[config.mk]
export PLATFORM = asap7
export DESIGN_NAME = div_result_disp
export DESIGN_NICKNAME = d
export VERILOG_FILES = /design/src/rtl/div_result_disp.sv
export SDC_FILE = /design/constraint.sdc
export NUM_CORES = 1
export LEC_CHECK = 0
export BUFFER_PORTS_ARGS = -buffer_cell BUFx2_ASAP7_75t_R
export CORE_MARGIN = 0.5
export CORE_UTILIZATION = 63
export CORNER = BC
export CTS_BUF_LIST = BUFx16f_ASAP7_75t_R
export CTS_CLUSTER_SIZE = 20
export DETAILED_ROUTE_END_ITERATION = 10
export PLACE_DENSITY_LB_ADDON = 0.05
export SLEW_MARGIN = 25
export SYNTH_ARGS = -nofsm -noshare
export SYNTH_HDL_FRONTEND = slang
export SYNTH_SLANG_ARGS = --single-unit
export TNS_END_PERCENT = 20
[constraint.sdc]
# times in ps, capacitances in fF
create_clock -name clk -period 730 [get_ports clk]
set_input_delay 36.5 -clock clk [delete_from_list [all_inputs] [get_ports clk]]
set_output_delay 36.5 -clock clk [all_outputs]
set_load 0.5 [all_outputs]
[src/rtl/div_result_disp.sv]
// Result stage for the 8/4 sequential divider: captures Q/R on the ready rise, converts each
// value to two BCD digits with a per-lane double-dabble, and scans a 4-digit common-anode display.
module div_result_disp #(
  parameter int SCAN_BITS = 16
) (
  input  logic        clk,
  input  logic        reset,
  input  logic [3:0]  quotient,
  input  logic [3:0]  remainder,
  input  logic        ready,
  output logic [15:0] bcd,
  output logic        done,
  output logic [6:0]  seg,
  output logic [3:0]  an
);

  localparam int NUM_LANES = 2;  // lane 1 = quotient, lane 0 = remainder

  typedef enum logic [1:0] {IDLE, CONV, LOAD} state_t;

  state_t state_q, state_d;
  logic   rdy_q, rise;
  logic [1:0] cnt_q, cnt_d;
  logic [NUM_LANES-1:0][3:0] src_q, src_d, src_nx;
  logic [NUM_LANES-1:0][3:0] ones_q, ones_d, ones_nx, ones_adj;
  // A 4-bit value never exceeds 15, so the tens digit is a single bit per lane.
  logic [NUM_LANES-1:0]      tens_q, tens_d, tens_nx;
  logic [15:0] bcd_q, bcd_d;
  logic        done_q, done_d;

  logic [SCAN_BITS-1:0] scan_q;
  logic [1:0] dig_q, dig_d;
  logic [3:0] an_q, nib;
  logic [6:0] seg_q;

  assign rise = ready & ~rdy_q;

  for (genvar g = 0; g < NUM_LANES; g++) begin : g_lane
    assign ones_adj[g] = (ones_q[g] >= 4'd5) ? ones_q[g] + 4'd3 : ones_q[g];
    assign tens_nx[g]  = ones_adj[g][3];
    assign ones_nx[g]  = {ones_adj[g][2:0], src_q[g][3]};
    assign src_nx[g]   = {src_q[g][2:0], 1'b0};
  end

  always_comb begin
    state_d = state_q;
    src_d   = src_q;
    ones_d  = ones_q;
    tens_d  = tens_q;
    cnt_d   = cnt_q;
    bcd_d   = bcd_q;
    done_d  = 1'b0;
    case (state_q)
      IDLE: if (rise) begin
        src_d   = {quotient, remainder};
        ones_d  = '0;
        tens_d  = '0;
        cnt_d   = 2'd3;
        state_d = CONV;
      end
      CONV: begin
        src_d  = src_nx;
        ones_d = ones_nx;
        tens_d = tens_nx;
        cnt_d  = cnt_q - 2'd1;
        if (cnt_q == 2'd0) begin
          // Publish on the last iteration edge so bcd and done appear together.
          bcd_d   = {3'b000, tens_nx[1], ones_nx[1], 3'b000, tens_nx[0], ones_nx[0]};
          done_d  = 1'b1;
          state_d = LOAD;
        end
      end
      LOAD:    state_d = IDLE;
      default: state_d = IDLE;
    endcase
  end

  always_ff @(posedge clk or negedge reset) begin
    if (!reset) begin
      state_q <= IDLE;
      rdy_q   <= 1'b1;
      src_q   <= '0;
      ones_q  <= '0;
      tens_q  <= '0;
      cnt_q   <= '0;
      bcd_q   <= 16'hFFFF;
      done_q  <= 1'b0;
    end else begin
      state_q <= state_d;
      rdy_q   <= ready;
      src_q   <= src_d;
      ones_q  <= ones_d;
      tens_q  <= tens_d;
      cnt_q   <= cnt_d;
      bcd_q   <= bcd_d;
      done_q  <= done_d;
    end
  end

  function automatic logic [6:0] seg_dec(input logic [3:0] n);
    case (n)
      4'd0:    return 7'b1000000;
      4'd1:    return 7'b1111001;
      4'd2:    return 7'b0100100;
      4'd3:    return 7'b0110000;
      4'd4:    return 7'b0011001;
      4'd5:    return 7'b0010010;
      4'd6:    return 7'b0000010;
      4'd7:    return 7'b1111000;
      4'd8:    return 7'b0000000;
      4'd9:    return 7'b0010000;
      default: return 7'b1111111;
    endcase
  endfunction

  // an and seg are both derived from the next digit index so they switch on the same edge.
  assign dig_d = (scan_q == '1) ? dig_q + 2'd1 : dig_q;

  always_comb begin
    case (dig_d)
      2'd0:    nib = bcd_q[3:0];
      2'd1:    nib = bcd_q[7:4];
      2'd2:    nib = bcd_q[11:8];
      default: nib = bcd_q[15:12];
    endcase
  end

  always_ff @(posedge clk or negedge reset) begin
    if (!reset) begin
      scan_q <= '0;
      dig_q  <= '0;
      an_q   <= 4'b1110;
      seg_q  <= 7'b1111111;
    end else begin
      scan_q <= scan_q + SCAN_BITS'(1);
      dig_q  <= dig_d;
      an_q   <= ~(4'b0001 << dig_d);
      seg_q  <= seg_dec(nib);
    end
  end

  assign bcd  = bcd_q;
  assign done = done_q;
  assign seg  = seg_q;
  assign an   = an_q;

endmodule
==> impl_metrics.json, run 1 <==
{
  "final.fill_count": 335,
  "ant_nets": 0,
  "gp_congestion": 0.5507,
  "layout.nets": 408,
  "max_clock_freq_mhz": 3239,
  "leakagePower_nw": 27.06,
  "postCtsSetupBuffers": 0,
  "ys_seq_area_share_pct": 50.55,
  "hp-class": "input port to register",
  "totalWireLength_um": 714,
  "postSynthAreaPerCell_um2": 0.1519,
  "crit_required_ps": 751,
  "syn_to_final_growth_pct": 19.32,
  "maxSlewHeadroom_pct": 30.53,
  "die_height_um": 9.590,
  "drive_above_1_share_pct": 27.00,
  "slew_viol_final": 0,
  "num_rows": 31,
  "place_inst": 448,
  "dp_hpwl_um": 516.4,
  "holdWs_ps": 2.643,
  "die_area_um2": 91.97,
  "synth_cell_types": 34,
  "rsz0062_at_grt": "no",
  "critPathMostFrequentCell": "OR3x2",
  "core-area_um2": 71.41,
  "ios": 39,
  "yosys_warnings": 1,
  "grt_max_degree": 63,
  "crit_type": "register to register",
  "netlist_instances": 306,
  "grt_pass1_wl_mm": 1.230,
  "drt_iter0_drc": 59,
  "cts_made_buffers": 9,
  "min_period_over_period_pct": 42.30,
  "critPathMaxStageDelay_ps": 53,
  "cts.sinks": 62,
  "max_cap_violations": 0,
  "cp-end-kind": "register",
  "fin_skew_ps": 2.817,
  "grt-ovfl-total": 0,
  "instances_no_fill": 462,
  "cpMaxStageDelayCell": "DFFASRHQNx1",
  "final-setup-viol-count": 0,
  "layout_common_cells": "62 x DFFASRHQNx1, 62 x TIEHIx1, 39 x INVx1, 38 x BUFx2, 25 x NAND2x1",
  "path_cells": "OR5x1, OR3x2, OR3x2, AND4x1, OR4x1, AO21x1, XOR2x2",
  "power_density_nw_per_um2": 10620,
  "tightest_slew_ps": 222.3,
  "portBuffers": 38,
  "cts_resized": 0,
  "startpoint_type": "register",
  "post_drt_wl_per_cell_um": 1.545,
  "postPlaceCellArea_um2": 52.31,
  "first_pass_iters": 4,
  "clockRootBuffer": "BUFx16f",
  "syn_area_um2": 46.50,
  "min_period_ps": 308.8,
  "worstPathMaxFanout": 9,
  "hold_viol": 0,
  "fin_area_um2": 55.48,
  "fin_setup_tns_ps": 0,
  "vias": 3037,
  "viasPerCell": 6.574,
  "ys_seq_elements": 62,
  "total_power_w": 0.0005892,
  "antennaDiodeCount": 0,
  "die_w_um": 9.590,
  "hold_buffers": 0,
  "h-tree-depth": 3,
  "clk_path_buf_depth": 2,
  "clkTransAtPathRegs_ps": 8,
  "max-vdd-ir-drop_mv": 3.846,
  "cts_tree": "built",
  "initial_utilization_pct": 65.11,
  "grt_usage_pct": 10.70,
  "grt_pass1_vias": 2768,
  "insertion_delay_ps": 36,
  "worstPathArrival_ps": 329,
  "drcViolationCount": 0,
  "status": "completed"
}
## state kept, by name, summed over array words and instances (netlist names)
name / flops
seg: 7
an: 4
scan_q: 16
ones_nx: 2
dig_q: 2
src_nx: 6
bcd: 11
ones_q: 8
cnt_q: 2
rdy_q: 1
done: 1
state_q: 2
## per-stage QoR
step	utilization (%)	worst slack [ps]
after floorplan	-	447.9
after global placement	73.25	430.4
after detailed placement	73.25	425.5
after CTS	77.68	421.3
after global routing	77.68	412.8
final	77.68	421.2
## cell families (layout without fill, tap and decap cells)
family / after synthesis / after routing / share of synthesized area, %
xor gates and xnor gates: 15 / 15 / 5.205
AOI/OAI and AO/OA: 76 / 76 / 18.34
DFF: 62 / 62 / 50.55
buffers and inverters: 57 / 90 / 6.648
and+or+nand+nor: 94 / 94 / 18.88
adders and majority gates: 1 / 1 / 0.2822
other: 1 / 62 / 0.09407
## final timing paths
path / end / cells past startpoint / start / slack (ps)
worst min-delay path: rdy_q / 1 / ready / 3
max in group asynchronous: an[1] / 1 / reset / 597
worst max register to register: seg[0] / 7 / scan_q[0] / 421
worst min register to register: src_nx[3] / 1 / src_nx[3] / 40
min in group asynchronous: state_q[0] / 1 / reset / 47
worst max-delay path: seg[0] / 7 / scan_q[0] / 421
## Yosys cell counts, drive strengths merged
library cell	number	area [µm²]
OAI21	7	0.8165
AND2	11	0.9623
AO221	3	0.4374
OA21	12	1.225
AO21	21	1.837
NOR2	11	0.9623
OR4	4	0.4082
XOR2	10	1.604
BUF	19	1.429
TIEHI	1	0.04374
NAND3	1	0.1604
AOI21	12	1.400
AND4	4	0.4082
OR3	16	1.516
MAJ	1	0.1312
AO22	3	0.3937
DFFASRHQN	62	23.50
AOI211	1	0.1750
OA211	9	1.050
XNOR2	5	0.8165
OR5	4	0.4666
NAND2	26	2.333
AO32	1	0.1166
INV	38	1.662
AOI221	1	0.2041
NOR3	1	0.1604
OR2	5	0.4374
OAI22	6	0.8748
AND3	11	0.9623
## critical path: cells and delay by family, from the launching register on
kind | cells | cell delay, ps
and+or+nand+nor | 5 | 188
DFF | 1 | 53
AOI/OAI and AO/OA | 1 | 25
xor gates and xnor gates | 1 | 24
## final cells by class
class / instances / area [µm²] / share of cell area [%]
Tap cell: 62 / 1.808 / 3.259
Inverter: 38 / 1.662 / 2.996
Clock inverter: 5 / 0.2770 / 0.4993
Clock buffer: 9 / 2.887 / 5.204
Multi-Input combinational cell: 186 / 19.86 / 35.80
Timing Repair Buffer: 38 / 2.770 / 4.993
Tie cell: 62 / 2.712 / 4.888
Sequential cell: 62 / 23.50 / 42.37
## metal layers
| layer | vias up | GRT usage [%] | wire [µm] |
|---|---|---|---|
| M1 | 1142 | - | - |
| M3 | 153 | 21.84 | 377 |
| M5 | 0 | 5.231 | 31 |
| M2 | 1705 | 23.74 | 260 |
| M4 | 37 | 2.013 | 45 |
| M7 | - | 0 | 0 |
| M6 | 0 | 0 | 0 |
## report_power, final
group / internal (W) / switching, W / total (W)
Clock: 0.000113 / 0.0000564 / 0.000170
Combinational: 0.000107 / 0.000111 / 0.000218
Sequential: 0.000163 / 0.0000379 / 0.000201
Total: 0.000383 / 0.000206 / 0.000589
(Power assumes the default switching activity.)
==> run 2: changes to the inputs <==
CORE_UTILIZATION = 59   (was 63)
clock period = 310 ps   (was 730 ps; I/O delays follow)
==> run 2 against run 1 <==
Against the previous run:
- sequential power increased by 140%
- final area is 1.8% higher
- worst setup slack got worse by 400 ps
- power rose by 140%
- critical path depth unchanged
- clock power up 150%
- register-to-register slack worse by 400 ps
- critical path type unchanged
- largest cell class unchanged
==> impl_metrics.json, run 2 (synthesis gave the netlist of run 1 again) <==
{
  "clk_path_buf_depth": 2,
  "grt_pass1_wl_mm": 1.221,
  "critPathMostFrequentCell": "OR3x2",
  "top_register": "scan_q",
  "pwr-share-clk_pct": 29.6,
  "place_inst": 455,
  "instances_no_fill": 475,
  "grt_busiest_layer": "M2",
  "leakagePower_nw": 27.95,
  "postCtsSetupBuffers": 0,
  "r2r_setup_slack_ps": 23,
  "layout.nets": 417,
  "worstPathMaxFanout": 9,
  "drive_above_1_share_pct": 28.95,
  "fin_setup_tns_ps": 0,
  "cp-end-kind": "register",
  "grt_pass1_vias": 2713,
  "viasPerCell": 6.337,
  "path_buf_inv": 0,
  "grt_use_m4_pct": 3.108,
  "crit_required_ps": 332,
  "vias": 3010,
  "final-setup-viol-count": 0,
  "max_clock_freq_mhz": 3479,
  "layout_common_cells": "62 x DFFASRHQNx1, 62 x TIEHIx1, 42 x BUFx2, 39 x INVx1, 25 x NAND2x1",
  "die_area_um2": 97.56,
  "clkTransAtPathRegs_ps": 8,
  "rsz0062_at_grt": "no",
  "portBuffers": 38,
  "fin_area_um2": 56.48,
  "core-area_um2": 76.05,
  "min_period_over_period_pct": 92.73,
  "critical-path-top-delay-family": "simple AND/OR/NAND/NOR gates",
  "tightest_slew_ps": 154.9,
  "startpoint_type": "register",
  "insertion_delay_ps": 37,
  "grt-ovfl-total": 0,
  "gp_congestion": 0.5498,
  "fin_skew_ps": 3.531,
  "drt_iter0_drc": 58,
  "initial_utilization_pct": 61.14,
  "hold_viol": 0,
  "cts.sinks": 62,
  "cts_resized": 0,
  "switchingPower_w": 0.0004978,
  "cts_made_buffers": 9,
  "grt_usage_pct": 9.672,
  "power_density_nw_per_um2": 24980,
  "antennaDiodeCount": 0,
  "max_cap_violations": 0,
  "crit_type": "register to register",
  "ant_nets": 0,
  "cts_tree": "built",
  "hp-class": "input port to register",
  "totalWireLength_um": 707,
  "r2r_end": "seg[0]",
  "die_w_um": 9.877,
  "first_pass_iters": 3,
  "ios": 39,
  "switching_share_pct": 35.27,
  "slew_viol_final": 0,
  "syn_to_final_growth_pct": 21.48,
  "h-tree-depth": 3,
  "worstSetupPathDepth": 7,
  "status": "completed",
  "grt_max_degree": 38,
  "internal_power_w": 0.0009134,
  "crit_start": "scan_q[0]",
  "largest_reg_flops": 16,
  "use_m2_pct": 21.22,
  "p_seq_share_pct": 33.5,
  "p_comb_share_pct": 36.9,
  "m3_usage_pct": 20.01,
  "drcViolationCount": 0,
  "die_height_um": 9.877,
  "r2r_cells": 7,
  "num_rows": 32,
  "path_cells": "OR5x1, OR3x2, OR3x2, AND4x1, OR4x1, AO21x1, XOR2x2",
  "critPathMaxStageDelay_ps": 53,
  "clockRootBuffer": "BUFx16f",
  "post_drt_wl_per_cell_um": 1.488,
  "postPlaceCellArea_um2": 52.81,
  "max-vdd-ir-drop_mv": 7.236,
  "cp-endpoint": "seg[0]",
  "dp_hpwl_um": 528.1,
  "worstPathArrival_ps": 309,
  "min_period_ps": 287.5,
  "maxSlewHeadroom_pct": 51.61,
  "cpMaxStageDelayCell": "DFFASRHQNx1",
  "r2r_start": "scan_q[0]"
}
[run 2: changes by cell type in the layout (fill, tap and decap cells not counted)]
cell and change:
BUFx2 +4, BUFx3 +5, INVx2 -3, INVx3 +3
INVx4 +2
[run 2: worst min-delay path by stage]
stage / startpoint / endpoint / cells past startpoint
2_1_floorplan: reset / an[1] / 0
3_3_place_gp: ready / rdy_q / 1
3_5_place_dp: ready / rdy_q / 1
4_1_cts: remainder[0] / src_nx[1] / 3
5_1_grt: quotient[0] / src_nx[5] / 3
6_report: quotient[0] / src_nx[5] / 3
[run 2: cell type report]
type	count	area [µm²]
clock buffers	9	2.887
fillers	406	19.57
flip-flops and latches	62	23.50
clock inverters	7	0.4957
well taps	64	1.866
inverters	38	1.662
tie cells	62	2.712
multi-input cells	186	19.86
repair buffers	47	3.499
[run 2: through the flow]
| step | worst slack, ps | hold WS, ps | power, W | utilization, % |
|---|---|---|---|---|
| after floorplan | 27.92 | -10.29 | 0.0009130 | - |
| after global placement | 28.05 | 19.15 | 0.0009887 | 69.44 |
| after detailed placement | 25.07 | 19.48 | 0.0009973 | 69.44 |
| after CTS | 22.25 | 3.797 | 0.001416 | 74.27 |
| after global routing | 13.00 | 3.183 | 0.001458 | 74.27 |
| final | 22.53 | 4.344 | 0.001411 | 74.27 |
[run 2: power groups by stage]
stage	registers [W]	clock network, W	logic, W
CTS	0.000473	0.000420	0.000523
finish	0.000473	0.000417	0.000521
global route	0.000479	0.000430	0.000549
global placement	0.000475	0	0.000514
floorplan	0.000441	0	0.000472
detailed placement	0.000477	0	0.000520
[run 2: worst min-delay path: cells and delay by family]
family	cells	cell delay, ps
buffers and inverters	2	22
AOI/OAI and AO/OA	1	14
[run 2: repair_timing]
action,CTS,global route
setup endpoints to repair,0,0
hold buffers,4,0
hold endpoints to repair,3,0
[run 2: metal layers]
metal	vias up	wire length, µm
M7	-	0
M5	0	19
M2	1669	256
M6	0	0
M3	150	378
M1	1163	-
M4	28	53
